$ cat src/rtl/montgomery_exp_ct.sv
// montgomery_exp_ct: modular exponentiator, result = x^e mod m (m odd), built on
// one bit-serial radix-2 Montgomery multiplier (WORD_WIDTH+1 cycles per product).
// mode 0 runs left-to-right square-and-multiply; mode 1 runs a Montgomery ladder
// that always issues two products per exponent bit.
// Ports:
//   clk, reset (async, active low)
//   start, mode, m, x, e, t, r2 : request and operands, latched when start is accepted in IDLE
//   busy   : high from the cycle after acceptance until the done cycle
//   done   : one-cycle completion pulse; error is valid alongside it
//   result : x^e mod m, held until the next completion
module montgomery_exp_ct #(
  parameter int WORD_WIDTH = 32,
  parameter int E_WIDTH    = 17,
  parameter int T_WIDTH    = $clog2(E_WIDTH + 1)
) (
  input  logic                  clk,
  input  logic                  reset,
  input  logic                  start,
  input  logic                  mode,
  input  logic [WORD_WIDTH-1:0] m,
  input  logic [WORD_WIDTH-1:0] x,
  input  logic [E_WIDTH-1:0]    e,
  input  logic [T_WIDTH-1:0]    t,
  input  logic [WORD_WIDTH-1:0] r2,
  output logic                  busy,
  output logic                  done,
  output logic                  error,
  output logic [WORD_WIDTH-1:0] result
);

  localparam int CW = $clog2(WORD_WIDTH + 1);
  localparam int SW = WORD_WIDTH + 2;
  localparam logic [CW-1:0]         CNT_LAST = CW'(WORD_WIDTH);
  localparam logic [WORD_WIDTH-1:0] ONE_W    = {{(WORD_WIDTH-1){1'b0}}, 1'b1};
  localparam logic [T_WIDTH-1:0]    T_ZERO   = {T_WIDTH{1'b0}};
  localparam logic [T_WIDTH-1:0]    T_ONE    = {{(T_WIDTH-1){1'b0}}, 1'b1};
  localparam logic [1:0] DST_A  = 2'd0;
  localparam logic [1:0] DST_B  = 2'd1;
  localparam logic [1:0] DST_XM = 2'd2;

  typedef enum logic [2:0] {
    IDLE      = 3'd0,
    TO_MONT   = 3'd1,
    LOOP      = 3'd2,
    FROM_MONT = 3'd3,
    DONE_ST   = 3'd4
  } state_t;

  state_t state_r, state_s;

  logic [WORD_WIDTH-1:0] m_r, x_r, r2_r, xm_r, a_r, b_r;
  logic [E_WIDTH-1:0]    e_r;
  logic [T_WIDTH-1:0]    t_r, idx_r;
  logic                  mode_r, err_r, sub_r;
  logic [CW-1:0]         cnt_r;
  logic [SW-1:0]         s_r;

  logic                  accept_s, bad_req_s, op_end_s, cur_bit_s, bit_last_s, abit_s;
  logic [WORD_WIDTH-1:0] op_a_s, op_b_s, fin_s;
  logic [1:0]            dst_s;
  logic [SW-1:0]         sum1_s, sum2_s, s_next_s;
  logic                  busy_s, done_s, error_s;
  logic [WORD_WIDTH-1:0] result_s;

  // Bit k of v; out-of-range k (the final-subtract cycle) yields 0.
  function automatic logic bit_at(input logic [WORD_WIDTH-1:0] v, input logic [CW-1:0] k);
    logic r;
    r = 1'b0;
    for (int i = 0; i < WORD_WIDTH; i++) begin
      if (k == CW'(i)) r = v[i];
      else             r = r;
    end
    return r;
  endfunction

  assign accept_s   = (state_r == IDLE) && start;
  assign bad_req_s  = ~m[0] || (t > T_WIDTH'(E_WIDTH));
  assign op_end_s   = (cnt_r == CNT_LAST);
  assign cur_bit_s  = e_r[idx_r];
  // A bit is finished after its second product, or after the square alone in mode 0 with e[i]=0.
  assign bit_last_s = sub_r || !(mode_r || cur_bit_s);

  // State register.
  always_ff @(posedge clk or negedge reset) begin
    if (!reset) state_r <= IDLE;
    else        state_r <= state_s;
  end

  // Next-state logic.
  always_comb begin
    state_s = state_r;
    case (state_r)
      IDLE: begin
        if (start) state_s = bad_req_s ? DONE_ST : TO_MONT;
        else       state_s = IDLE;
      end
      TO_MONT: begin
        if (op_end_s && sub_r) state_s = (t_r == T_ZERO) ? FROM_MONT : LOOP;
        else                   state_s = TO_MONT;
      end
      LOOP: begin
        if (op_end_s && bit_last_s && (idx_r == T_ZERO)) state_s = FROM_MONT;
        else                                              state_s = LOOP;
      end
      FROM_MONT: begin
        if (op_end_s) state_s = DONE_ST;
        else          state_s = FROM_MONT;
      end
      DONE_ST: state_s = IDLE;
      default: state_s = IDLE;
    endcase
  end

  // Output next values; busy follows the state being entered so it drops on the done edge.
  always_comb begin
    busy_s  = (state_s != IDLE);
    done_s  = (state_r == DONE_ST);
    error_s = (state_r == DONE_ST) && err_r;
    if (state_r == DONE_ST) result_s = err_r ? {WORD_WIDTH{1'b0}} : a_r;
    else                    result_s = result;
  end

  // Output registers.
  always_ff @(posedge clk or negedge reset) begin
    if (!reset) begin
      busy   <= 1'b0;
      done   <= 1'b0;
      error  <= 1'b0;
      result <= {WORD_WIDTH{1'b0}};
    end else begin
      busy   <= busy_s;
      done   <= done_s;
      error  <= error_s;
      result <= result_s;
    end
  end

  // Operand and destination selection for the product currently in flight.
  always_comb begin
    op_a_s = {WORD_WIDTH{1'b0}};
    op_b_s = {WORD_WIDTH{1'b0}};
    dst_s  = DST_A;
    case (state_r)
      TO_MONT: begin
        if (!sub_r) begin op_a_s = x_r;   op_b_s = r2_r; dst_s = DST_XM; end
        else        begin op_a_s = ONE_W; op_b_s = r2_r; dst_s = DST_A;  end
      end
      LOOP: begin
        if (!mode_r) begin
          op_a_s = a_r;
          op_b_s = sub_r ? xm_r : a_r;
          dst_s  = DST_A;
        end else if (!sub_r) begin
          op_a_s = a_r; op_b_s = b_r;
          dst_s  = cur_bit_s ? DST_A : DST_B;
        end else if (cur_bit_s) begin
          op_a_s = b_r; op_b_s = b_r; dst_s = DST_B;
        end else begin
          op_a_s = a_r; op_b_s = a_r; dst_s = DST_A;
        end
      end
      FROM_MONT: begin op_a_s = a_r; op_b_s = ONE_W; dst_s = DST_A; end
      default:   begin op_a_s = {WORD_WIDTH{1'b0}}; op_b_s = {WORD_WIDTH{1'b0}}; dst_s = DST_A; end
    endcase
  end

  // One Montgomery iteration plus the final conditional subtract. S stays below b+m < 2m.
  always_comb begin
    abit_s = bit_at(op_a_s, cnt_r);
    if (abit_s) sum1_s = s_r + {2'b00, op_b_s};
    else        sum1_s = s_r;
    if (sum1_s[0]) sum2_s = sum1_s + {2'b00, m_r};
    else           sum2_s = sum1_s;
    s_next_s = {1'b0, sum2_s[SW-1:1]};
    if (s_r >= {2'b00, m_r}) fin_s = s_r[WORD_WIDTH-1:0] - m_r;
    else                     fin_s = s_r[WORD_WIDTH-1:0];
  end

  // Datapath: operand latch, multiplier accumulator and exponent-bit sequencing.
  always_ff @(posedge clk or negedge reset) begin
    if (!reset) begin
      m_r <= {WORD_WIDTH{1'b0}}; x_r <= {WORD_WIDTH{1'b0}}; r2_r <= {WORD_WIDTH{1'b0}};
      xm_r <= {WORD_WIDTH{1'b0}}; a_r <= {WORD_WIDTH{1'b0}}; b_r <= {WORD_WIDTH{1'b0}};
      e_r <= {E_WIDTH{1'b0}}; t_r <= T_ZERO; idx_r <= T_ZERO;
      mode_r <= 1'b0; err_r <= 1'b0; sub_r <= 1'b0;
      cnt_r <= {CW{1'b0}}; s_r <= {SW{1'b0}};
    end else if (accept_s) begin
      m_r <= m; x_r <= x; r2_r <= r2; e_r <= e; t_r <= t; mode_r <= mode;
      err_r <= bad_req_s; sub_r <= 1'b0; cnt_r <= {CW{1'b0}}; s_r <= {SW{1'b0}};
    end else if ((state_r == TO_MONT) || (state_r == LOOP) || (state_r == FROM_MONT)) begin
      if (op_end_s) begin
        case (dst_s)
          DST_A:   a_r <= fin_s;
          DST_B:   b_r <= fin_s;
          DST_XM:  begin xm_r <= fin_s; b_r <= fin_s; end
          default: a_r <= fin_s;
        endcase
        cnt_r <= {CW{1'b0}};
        s_r   <= {SW{1'b0}};
        case (state_r)
          TO_MONT: begin
            sub_r <= ~sub_r;
            if (sub_r) idx_r <= t_r - T_ONE;
            else       idx_r <= idx_r;
          end
          LOOP: begin
            if (bit_last_s) begin sub_r <= 1'b0; idx_r <= idx_r - T_ONE; end
            else            begin sub_r <= 1'b1; idx_r <= idx_r; end
          end
          default: sub_r <= 1'b0;
        endcase
      end else begin
        s_r   <= s_next_s;
        cnt_r <= cnt_r + {{(CW-1){1'b0}}, 1'b1};
      end
    end
  end

endmodule

$ cat config.mk
export PLATFORM = asap7
export DESIGN_NAME = montgomery_exp_ct
export DESIGN_NICKNAME = d
export VERILOG_FILES = /design/src/rtl/montgomery_exp_ct.sv
export SDC_FILE = /design/constraint.sdc
export NUM_CORES = 1
export LEC_CHECK = 0
export BUFFER_PORTS_ARGS = -buffer_cell BUFx2_ASAP7_75t_R
export CORE_ASPECT_RATIO = 0.8
export CORE_MARGIN = 1
export CORE_UTILIZATION = 63
export CORNER = TC
export DETAILED_ROUTE_END_ITERATION = 7
export PLACE_DENSITY = 0.86
export SYNTH_ARGS = -nofsm -noshare
export SYNTH_HDL_FRONTEND = slang
export SYNTH_SLANG_ARGS = --single-unit
$ cat constraint.sdc
# times in ps, capacitances in fF
create_clock -name clk -period 1120 [get_ports clk]
set_clock_uncertainty 20 [all_clocks]
set_input_delay 224 -clock clk [delete_from_list [all_inputs] [get_ports clk]]
set_output_delay 224 -clock clk [all_outputs]
set_load 3 [all_outputs]
Yosys cells after proc, flatten, opt, wreduce, memory -nomap -nowiden
Index checks and enable logic that the tools add are counted.
Widths: inputs -> output; s select.
Storage, ports and cells
  flip-flop bits (word level): 300
  bits of input ports: 122
  word-level logic and storage cells: 171
Cells by class
  add/subtract/negate cells: 6
  $lt $le $gt $ge: 3
  eq/ne operators: 40
  multiplexer cells: 74
  bitwise operators: 4
  reduce and logical (&&, ||, !) cells: 25
Operator list (count)
  $mux 32: 9
  $pmux 32 s3: 2
  $mux 34: 4
  $eq 6x5->1 const B: 16
  $add 34x32->34: 2
  $eq 6x4->1 const B: 8
  $mux 1: 43
  $ge 34x32->1: 1
  $mux 33: 1
  $sub 32x32->32: 1
  $eq 6x3->1 const B: 4
  $mux 6: 3
  $eq 6x2->1 const B: 2
  $pmux 3 s4: 1
  $reduce_and 4->1: 3
  $logic_not 5->1: 2
  $mux 5: 2
  $pmux 5 s2: 1
  $sub 5x1->5 const B: 2
  $mux 3: 3
  $add 6x1->6 const B: 1
  $eq 3x2->1 const B: 2
  $eq 6x1->1 const B: 1
  $eq 6x6->1 const B: 1
  other kinds (22): 37

Depth between registers and ports, before layout
Gate-level depths: netlist of run 1.
  word-level depth: 44
  depth in mapped cells: 33
  mapped depth without buffers: 29

Worst setup path before layout of run 1
No wires, ideal clock.
  kind: register to register
  from: register idx_r[0]
  to: register s_r[31]
  setup time: 27.2 ps
  arrival: 1025.9 ps
  slack: 46.9 ps
  stages on the path, launching flop included: 34
  path through: DFFASRHQNx1 -> BUFx6f -> OR2x2 -> OAI21x1 -> AOI211x1 -> NAND3x1 -> BUFx3 -> AO21x1 -> AO31x2 -> AND5x1 -> AND4x1 -> AO21x1 -> BUFx3 -> AO31x2 -> XOR2x2 -> BUFx2 -> NAND2x1 -> FAx1 -> AND2x2 -> OA211x2 -> AO221x1 -> OA211x2 -> OA211x2 -> AO211x2 -> AO211x2 -> AO211x2 -> AO222x2 -> NAND3x1 -> OA21x2 -> MAJx2 -> OA221x2 -> OA31x2 -> OR5x1 -> NAND3x1
Between the ends
  cells in the longest elaborated chain, start to end: 44
  elaborated cells on any way between the ends: 48
RTL lines
  start: declaration: RTL line 53  | logic [T_WIDTH-1:0] t_r, idx_r;
  start signal: assignment: RTL line 203  | if (sub_r) idx_r <= t_r - T_ONE;
  start signal: assignment: RTL line 204  | else idx_r <= idx_r;
  $bmux 1 s5 *: RTL line 79  | assign cur_bit_s = e_r[idx_r];
  $mux 1 (implied by the code) *: RTL line 79
  $mux 32 *: RTL line 156  | end else if (cur_bit_s) begin
  $mux 32: RTL line 153  | end else if (!sub_r) begin
  $mux 32: RTL line 149  | if (!mode_r) begin
  $pmux 32 s3: RTL line 143  | case (state_r)
  $mux 1 (32 in a row): RTL line 70  | if (k == CW'(i)) r = v[i];
  $mux 34 *: RTL line 170  | if (abit_s) sum1_s = s_r + {2'b00, op_b_s};
  $add 34x32->34: RTL line 172  | if (sum1_s[0]) sum2_s = sum1_s + {2'b00, m_r};
  $mux 34 *: RTL line 172
  $mux 33 *: RTL line 191  | if (op_end_s) begin
  $mux 34 *: RTL line 190  | end else if ((state_r == TO_MONT) || (state_r == LOOP) || (state_r == FROM_MONT)) begin
  $mux 34 *: RTL line 187  | end else if (accept_s) begin
  end signal: assignment: RTL line 186  | cnt_r <= {CW{1'b0}}; s_r <= {SW{1'b0}};
  end signal: assignment: RTL line 199  | s_r <= {SW{1'b0}};
  end signal: assignment: RTL line 213  | s_r <= s_next_s;
  end: declaration: RTL line 56  | logic [SW-1:0] s_r;
Every way passes the cells marked *; elsewhere a longest branch is shown, timed or not. The select of a mux whose other input is x is not followed.
A chain may end at the register's enable or synchronous reset.

Final worst setup path of run 1
Same ends and word-level chain as after synthesis.

==> results of run 1 <==
==> power breakdown <==
part | internal (mW) | total (mW) | switching, mW
Clock | 0.115 | 0.236 | 0.120
Combinational | 0.630 | 1.32 | 0.694
Sequential | 0.386 | 0.539 | 0.153
==> per-stage QoR <==
stage,setup slack (ps),setup TNS (ps)
floorplan,46.9,0
finish,-1.75,-1.75
global placement,22.6,0
detailed placement,11.0,0
global route,-3.12,-3.12
CTS,6.67,0
==> logic make-up (layout without fill, tap and decap cells) <==
family / Yosys count / after routing / synth area share
fa+ha+maj: 66 / 66 / 0.0247
xor+xnor: 175 / 175 / 0.0770
compound gates: 867 / 869 / 0.274
buf+inv: 389 / 436 / 0.0639
flops: 299 / 299 / 0.310
other cells: 1 / 299 / 0.000120
simple gates: 992 / 993 / 0.250
==> worst max-delay path: cells and delay by family, from the launching register on <==
| kind | cells | cell delay [ps] |
|---|---|---|
| and+or+nand+nor | 10 | 302 |
| DFF | 1 | 74 |
| AOI/OAI and AO/OA | 16 | 515 |
| xor gates and xnor gates | 1 | 36 |
| adders and majority gates | 2 | 73 |
| buffers and inverters | 2 | 53 |
==> layout make-up <==
type,count,area (um2),area share
Inverter,188,8.27,0.0209
Clock buffer,22,5.89,0.0149
Multi-Input combinational cell,2103,229,0.579
Sequential cell,299,113,0.287
Tap cell,198,5.77,0.0146
Clock inverter,8,1.31,0.00332
Tie cell,299,13.1,0.0331
Timing Repair Buffer,218,18.6,0.0472
==> layer usage <==
layer / track usage / wire (um) / vias up
M1: - / - / 10200
M2: 0.381 / 2880 / 15800
M3: 0.325 / 4610 / 3130
M4: 0.0517 / 1730 / 367
M5: 0.0284 / 310 / 16
M6: 0 / 10 / 0
M7: 0 / 0 / -
==> layout by cell type (no fill, tap or decap), types with 18 or more instances in the layout <==
master / netlist / layout
AND2x2: 159 / 159
AND3x1: 95 / 95
AND4x1: 44 / 44
AO21x1: 300 / 300
AO221x1: 27 / 25
AO22x1: 25 / 25
AO31x2: 21 / 21
AOI21x1: 37 / 37
BUFx2: 185 / 157
BUFx3: 12 / 44
DFFASRHQNx1: 299 / 299
INVx1: 188 / 185
MAJx2: 61 / 61
NAND2x1: 204 / 204
NAND3x1: 20 / 20
NOR2x1: 163 / 163
OA211x2: 79 / 79
OA21x2: 190 / 190
OA22x2: 27 / 27
OA31x2: 18 / 18
OA33x2: 24 / 24
OAI21x1: 50 / 50
OR2x2: 106 / 106
OR3x1: 117 / 116
OR4x1: 52 / 52
TIEHIx1: 1 / 299
XNOR2x2: 140 / 140
XOR2x2: 30 / 30
==> repair_timing <==
action | in CTS | in global routing
resized for setup | 0 | 8
hold buffers | 0 | 0
setup endpoints to repair | 0 | 6
setup buffers | 0 | 13
==> state kept, by name, summed over array words and instances, names as in the netlist, 3 cells and up <==
name and flops:
r2_r 32, cnt_r 6, m_r 32, x_r 32
b_r 32, e_r 17, idx_r 5, xm_r 32
result 32, t_r 5, s_r 33, a_r 32
state_r 3
==> path summary, 6_finish.rpt <==
path / from / endpoint / cells after the start / slack (ps)
worst max register to register: idx_r[0]$_DFFE_PN0P_ / s_r[31]$_DFFE_PN0P_ / 31 / -2
min in group asynchronous: reset / e_r[1]$_DFFE_PN0P_ / 1 / 106
max in group asynchronous: reset / s_r[15]$_DFFE_PN0P_ / 4 / 727
worst max-delay path: idx_r[0]$_DFFE_PN0P_ / s_r[31]$_DFFE_PN0P_ / 31 / -2
worst min register to register: result[25]$_DFFE_PN0P_ / result[25]$_DFFE_PN0P_ / 1 / 36
worst min-delay path: result[25]$_DFFE_PN0P_ / result[25]$_DFFE_PN0P_ / 1 / 36
==> results.toml, run 1 <==
[yosys]
seq_area_frac_synth = 0.310
yosysMostFrequentCell = "AO21x1"
ys_warn_count = 1
synthArstFlopShare = 1.00
synth.avg_cell_area_um2 = 0.131
synth_top_area_share = 0.310
netlist_instances = 2789
synthDistinctLibCells = 48
synthFlopType = "DFFASRHQNx1"
yosysTopAreaCell = "DFFASRHQNx1"
yosys-top-cells-count = "AO21x1 (300), DFFASRHQNx1 (299), NAND2x1 (204)"
synthTopCellsByArea = "DFFASRHQNx1 (31%), AO21x1 (7.2%), XNOR2x2 (6.1%), OA21x2 (5.3%), NAND2x1 (4.9%)"
postSynthRegisterBits = 299
synth_area_um2 = 365

[drt]
drtIter0Drc = 1040
viasPerCell = 8.84
ant_nets = 0
wirelength_mm = 9.54
drc = 0
wire_per_inst_um = 2.86
drt_pre_antenna_iters = 5
vias = 29500

[sta]
finalCriticalPeriod_ps = 1122
max_freq_mhz = 891
min_period_over_period = 1.00
relSlewSlack = 0.0866
timing.hold.ws_ps = 35.9
finalHoldViolations = 0
worst_slack_ps = -1.75
slew_violations = 0
setup_viol = 1
worstMarginPinSlew_ps = 292

[clock_network]
clk_latency_ps = 96
clk_pin_slew_ps = 17
cts_buffers = 18
cts-root-buf = "BUFx8"
cts.sinks = 299
max-clock-path-buffers = 3
cts_tree = "done"
htreeDepth = 1

[critical_path]
crit_path_start_kind = "flip-flop"
cpMaxStageDelayCell = "DFFASRHQNx1"
cp_max_fo = 31
criticalPathCategory = "flip-flop to flip-flop"
crit_arrival_ps = 1174
crit_required_ps = 1172
max_stage_delay_ps = 74
cp-end-kind = "flip-flop"

[run_status]
violations = "setup timing"
status = "finished with violations"

[placed_design]
dp_cells = 3286
routabilityCongestion = 0.676
dpl.hpwl_mm = 7.02
place_area_um2 = 385
port_buffers = 156

[finish]
post-route-cell-area_um2 = 395
diodes = 0
syn_to_final_growth_pct = 8.25
fin_cells = 3335
final_core_util = 0.689
drive_above_1_share = 0.364
n_fill_cell = 2840
fin_nets = 3254

[floorplan]
pin_count = 157
chipWidth_um = 28.9
start_util = 0.637
dieArea_um2 = 681
die_height_um = 23.5
fp.coreArea_um2 = 574
fp-row-count = 79

[pwr]
power.total_mw = 2.10
p_leak_nw = 320
powerDensity_mw_per_mm2 = 5310
ir_worst_vdd_mv = 3.89

[global_routing]
grt_usage = 0.160
grt_start_max_net_pins = 153
overflow = 0
grt_pass1_vias = 25500
grt_pass1_wl_mm = 14.1

[run]
cap_violations = 0

[min_path]
hp-class = "flip-flop to flip-flop"
Power figures use the tool's default switching activity.
==> run 2: changes to the inputs <==
- CORE_UTILIZATION: 63 -> 45
- CTS_BUF_LIST: unset -> BUFx8_ASAP7_75t_R
- CTS_CLUSTER_DIAMETER: unset -> 50
- PLACE_DENSITY: 0.86 -> 0.66
==> run 2 against run 1 <==
Compared with the run above: critical path depth did not move; first-iteration DRC count fell by 15%; final cell count rose by 2.4%; critical path type unchanged; combinational power barely moved; non-clock buffer count rose by 7; highest routed layer is now M7; the run now ends clean; via count fell by 0.32%.
==> results.toml, run 2 (synthesis results as in run 1) <==
[run_status]
status = "finished, final reports clean"

[clock_network]
cts-root-buf = "BUFx8"
cts_buffers = 39
htreeDepth = 2
clk_latency_ps = 90
clk_pin_slew_ps = 15
cts.sinks = 299
max-clock-path-buffers = 3
cts_tree = "done"

[placed_design]
dpl.hpwl_mm = 7.52
dp_cells = 3335
place_area_um2 = 388
routabilityCongestion = 0.638
port_buffers = 156

[finish]
post-route-cell-area_um2 = 399
final_cell_mix = "AO21x1 (301), DFFASRHQNx1 (299), TIEHIx1 (299), NAND2x1 (204), INVx1 (193)"
final_core_util = 0.495
n_fill_cell = 4124
syn_to_final_growth_pct = 9.31
largest_reg_flops = 33
regMostFlops = "s_r"
fin_nets = 3282
fin_cells = 3416
final_common_cell = "AO21x1"
diodes = 0
drive_above_1_share = 0.370

[global_routing]
grt_pass1_wl_mm = 14.9
grt_start_max_net_pins = 118
use_m2 = 0.309
overflow = 0
grt_pass1_vias = 25400
grt_util_m4 = 0.0379
busiest_layer = "M2"
grt_usage = 0.126
use_m3 = 0.246

[critical_path]
cp_max_fo = 31
cpMaxStageDelayCell = "DFFASRHQNx1"
criticalPathCategory = "flip-flop to flip-flop"
crit_required_ps = 1169
crit_path_start_kind = "flip-flop"
crit_arrival_ps = 1154
critPathMostFrequentCell = "OA211x2"
cp_top_family = "compound AO/OA/AOI/OAI gates"
cp-end-kind = "flip-flop"
cp.buffers_inverters = 4
max_stage_delay_ps = 67

[pwr]
ir_worst_vdd_mv = 2.97
p_sw_frac = 0.456
power.total_mw = 2.15
share_seq_of_total_power = 0.251
p_int_mw = 1.17
powerDensity_mw_per_mm2 = 5390
p_leak_nw = 323
clkPwrFrac = 0.127
combPwrFrac = 0.621
switchingPower_mw = 0.982

[drt]
wire_per_inst_um = 2.99
viasPerCell = 8.61
drtIter0Drc = 883
wirelength_mm = 10.2
drc = 0
drt_pre_antenna_iters = 5
ant_nets = 0
vias = 29400

[floorplan]
fp.coreArea_um2 = 807
pin_count = 157
dieArea_um2 = 930
chipWidth_um = 33.9
die_height_um = 27.5
start_util = 0.452
fp-row-count = 94

[sta]
min_period_over_period = 0.986
relSlewSlack = 0.0667
setup_viol = 0
max_freq_mhz = 905
finalCriticalPeriod_ps = 1105
rsz0062_at_grt = "no"
finalSetupTns_ps = 0
slew_violations = 0
worstMarginPinSlew_ps = 299
finalHoldViolations = 0

[run]
cap_violations = 0

[min_path]
hp-class = "flip-flop to flip-flop"
## run 2: metal layers
metal,routed length (um),up-vias
M2,3740,16400
M7,1,-
M3,4780,2419
M1,-,10200
M5,310,8
M6,5,2
M4,1380,304
## run 2: worst paths after layout
| kind | startpoint | endpoint | slack, ps | depth (start not counted) |
|---|---|---|---|---|
| max | idx_r[0]$_DFFE_PN0P_ | s_r[27]$_DFFE_PN0P_ | 15 | 31 |
| min | result[6]$_DFFE_PN0P_ | result[6]$_DFFE_PN0P_ | 37 | 1 |
| max reg2reg | idx_r[0]$_DFFE_PN0P_ | s_r[27]$_DFFE_PN0P_ | 15 | 31 |
| min reg2reg | result[6]$_DFFE_PN0P_ | result[6]$_DFFE_PN0P_ | 37 | 1 |
| max in group asynchronous | reset | r2_r[19]$_DFFE_PN0P_ | 720 | 2 |
| min in group asynchronous | reset | result[10]$_DFFE_PN0P_ | 118 | 1 |
## run 2: repair_timing
action | 4_1_cts | 5_1_grt
pin swaps | 1 | 7
gates cloned | 0 | 3
endpoints found under the setup margin | 1 | 7
hold buffers | 0 | 0
resized for setup | 0 | 8
setup buffers | 0 | 11
## run 2: through the flow
step | worst slack (ps) | hold slack (ps)
after floorplan | 46.9 | 34.8
after global placement | 10.9 | 36.9
after detailed placement | 0.968 | 37.1
after CTS | 0.0958 | 36.7
after global routing | 1.32 | 37.7
final | 15.5 | 36.6
## run 2: final cells by class
cell class,count,area [um2],share of cell area
Tap cell,236,6.88,0.0172
Clock buffer,47,8.22,0.0206
Sequential cell,299,113,0.284
Tie cell,299,13.1,0.0328
Clock inverter,19,1.22,0.00307
Inverter,188,8.27,0.0207
Timing Repair Buffer,225,19.2,0.0480
Multi-Input combinational cell,2103,229,0.574
## run 2: power groups by stage
stage          logic [mW]  clock network (mW)  registers (mW)
2_1_floorplan        1.19                   0           0.460
3_3_place_gp         1.29                   0           0.543
3_5_place_dp         1.30                   0           0.544
4_1_cts              1.30               0.275           0.539
5_1_grt              1.38               0.287           0.548
6_report             1.34               0.274           0.541
## run 2: worst reg2reg max path, delay by kind of cell, from the launching register on
family,cells,stage delay [ps]
AOI/OAI and AO/OA,13,462
and+or+nand+nor,10,319
buffers and inverters,4,95
DFF,1,67
xor gates and xnor gates,2,64
adders and majority gates,2,57
==> run 3: changes to the inputs <==
--- a/config.mk
+++ b/config.mk
@@ -8,2 +8,3 @@
 export BUFFER_PORTS_ARGS = -buffer_cell BUFx2_ASAP7_75t_R
+export CAP_MARGIN = 10
 export CORE_ASPECT_RATIO = 0.8
==> constraint.sdc (replaced) <==
# times in ps, capacitances in fF
create_clock -name clk -period 1120 [get_ports clk]
set_clock_uncertainty 20 [all_clocks]
set_input_delay 112 -clock clk [delete_from_list [all_inputs] [get_ports clk]]
set_output_delay 112 -clock clk [all_outputs]
set_load 3 [all_outputs]
==> run 3 against run 2 <==
Compared with the run above: count of clock-buffer cells in the layout did not move; sequential power barely moved; the run now ends with slew limit unresolved; core utilization barely moved.
==> results.toml, run 3 (synthesis results as in run 1) <==
[run_status]
status = "finished with violations"
violations = "slew limit"

[floorplan]
fp.coreArea_um2 = 807
die_height_um = 27.5
start_util = 0.452
chipWidth_um = 33.9
pin_count = 157
fp-row-count = 94
dieArea_um2 = 930

[finish]
final_cell_mix = "AO21x1 (299), DFFASRHQNx1 (299), TIEHIx1 (299), NAND2x1 (204), INVx1 (196)"
post-route-cell-area_um2 = 399
diodes = 0
regArea_um2 = 113
final_core_util = 0.495
largest_reg_flops = 33
n_fill_cell = 4150
syn_to_final_growth_pct = 9.37
regMostFlops = "s_r"
drive_above_1_share = 0.370
multi_input_area_um2 = 229
fin_nets = 3283

[sta]
timing.hold.ws_ps = 6.97
setup_viol = 0
slew_violations = 23
min_period_over_period = 0.985
finalHoldViolations = 0
worstMarginPinSlew_ps = 341
finalCriticalPeriod_ps = 1103
max_freq_mhz = 907
finalSetupTns_ps = 0
relSlewSlack = -0.0654

[clock_network]
cts_buffers = 38
postCtsHoldBufs = 0
clk_pin_slew_ps = 16
cts.sinks = 299
max-clock-path-buffers = 3
cts-root-buf = "BUFx8"
clk_latency_ps = 89
cts_tree = "done"
htreeDepth = 2

[placed_design]
place_area_um2 = 388
dpl.hpwl_mm = 7.50
port_buffers = 156
routabilityCongestion = 0.642

[drt]
route.m4.wl_mm = 1.39
m2_length_mm = 3.70
drtIter0Drc = 761
viasPerCell = 8.57
wire_per_inst_um = 2.97
vias = 29300
drc = 0
wirelength_mm = 10.2
dr_wl_m3_mm = 4.82
ant_nets = 0
drt_pre_antenna_iters = 6

[run]
cap_violations = 0

[min_path]
hp-class = "primary input to asynchronous set/reset pin"

[critical_path]
criticalPathCategory = "flip-flop to flip-flop"
reg2reg_slack_ps = 17
cpMaxStageDelayCell = "DFFASRHQNx1"
crit_required_ps = 1168
reg2reg_depth = 29
critPathMostFrequentCell = "OR3x1"
cp-end-kind = "flip-flop"
crit_path_start_kind = "flip-flop"
reg2reg_to = "s_r[31]$_DFFE_PN0P_"
reg2reg_from = "idx_r[0]$_DFFE_PN0P_"
crit_arrival_ps = 1151
max_stage_delay_ps = 76
cp_max_fo = 11

[pwr]
powerDensity_mw_per_mm2 = 5380
power.total_mw = 2.15
p_leak_nw = 323
ir_worst_vdd_mv = 2.14

[global_routing]
grt_usage = 0.127
grt_pass1_vias = 25500
grt_start_max_net_pins = 118
overflow = 0
grt_pass1_wl_mm = 15.0
==> run 3: area by class of cell <==
cell class | instances | share of cell area
tie cells | 299 | 0.0327
repair buffers | 229 | 0.0490
clock buffers | 47 | 0.0206
flip-flops and latches | 299 | 0.284
inverters | 188 | 0.0207
multi-input cells | 2101 | 0.573
clock inverters | 19 | 0.00321
well taps | 236 | 0.0172
==> run 3: where the power goes <==
part / internal, mW / switching, mW / leakage (nW)
Combinational: 0.639 / 0.696 / 264
Clock: 0.146 / 0.125 / 12.1
Sequential: 0.387 / 0.154 / 46.8
Total: 1.17 / 0.975 / 323
==> run 3: routing by layer <==
metal / vias to the layer above / share of wire / track usage
M1: 10200 / - / -
M2: 16500 / 0.36 / 0.312
M3: 2306 / 0.47 / 0.251
M4: 239 / 0.14 / 0.0383
M5: 2 / 0.025 / 0.0218
M6: 0 / 0 / 0
M7: - / 0 / 0
==> run 3: critical path: cells and delay by family (launching register included) <==
family                   cells  cell delay (ps)
buffers and inverters        3               82
adder cells (fa/ha/maj)      3              101
XOR/XNOR                     1               31
flip-flops                   1               76
AO/OA/AOI/OAI                7              251
AND/OR/NAND/NOR             15              508
==> run 3: stage by stage <==
| step | std cells | worst slack [ps] |
|---|---|---|
| 5_1_grt | 3418 | -2.09 |
| 2_1_floorplan | 3087 | 46.9 |
| 3_5_place_dp | 3335 | 1.66 |
| 3_3_place_gp | 3335 | 11.0 |
| 4_1_cts | 3404 | 1.28 |
| 6_report | 3418 | 17.3 |
==> run 3: worst max-delay path by stage <==
| stage | from | end | slack (ps) | cells after the start |
|---|---|---|---|---|
| 2_1_floorplan | idx_r[0]$_DFFE_PN0P_ | s_r[31]$_DFFE_PN0P_ | 47 | 33 |
| 3_3_place_gp | idx_r[0]$_DFFE_PN0P_ | s_r[27]$_DFFE_PN0P_ | 11 | 30 |
| 3_5_place_dp | idx_r[0]$_DFFE_PN0P_ | s_r[27]$_DFFE_PN0P_ | 2 | 30 |
| 4_1_cts | idx_r[0]$_DFFE_PN0P_ | s_r[27]$_DFFE_PN0P_ | 1 | 30 |
| 5_1_grt | idx_r[0]$_DFFE_PN0P_ | s_r[27]$_DFFE_PN0P_ | -2 | 32 |
| 6_report | idx_r[0]$_DFFE_PN0P_ | s_r[31]$_DFFE_PN0P_ | 17 | 29 |
==> run 3: what timing repair did <==
item | CTS | global route
endpoints found under the setup margin | 1 | 6
hold endpoints to repair | 0 | 0
cloned | 1 | 1
pin swaps | 2 | 6
gates resized for setup | 1 | 7
setup buffers | 2 | 12
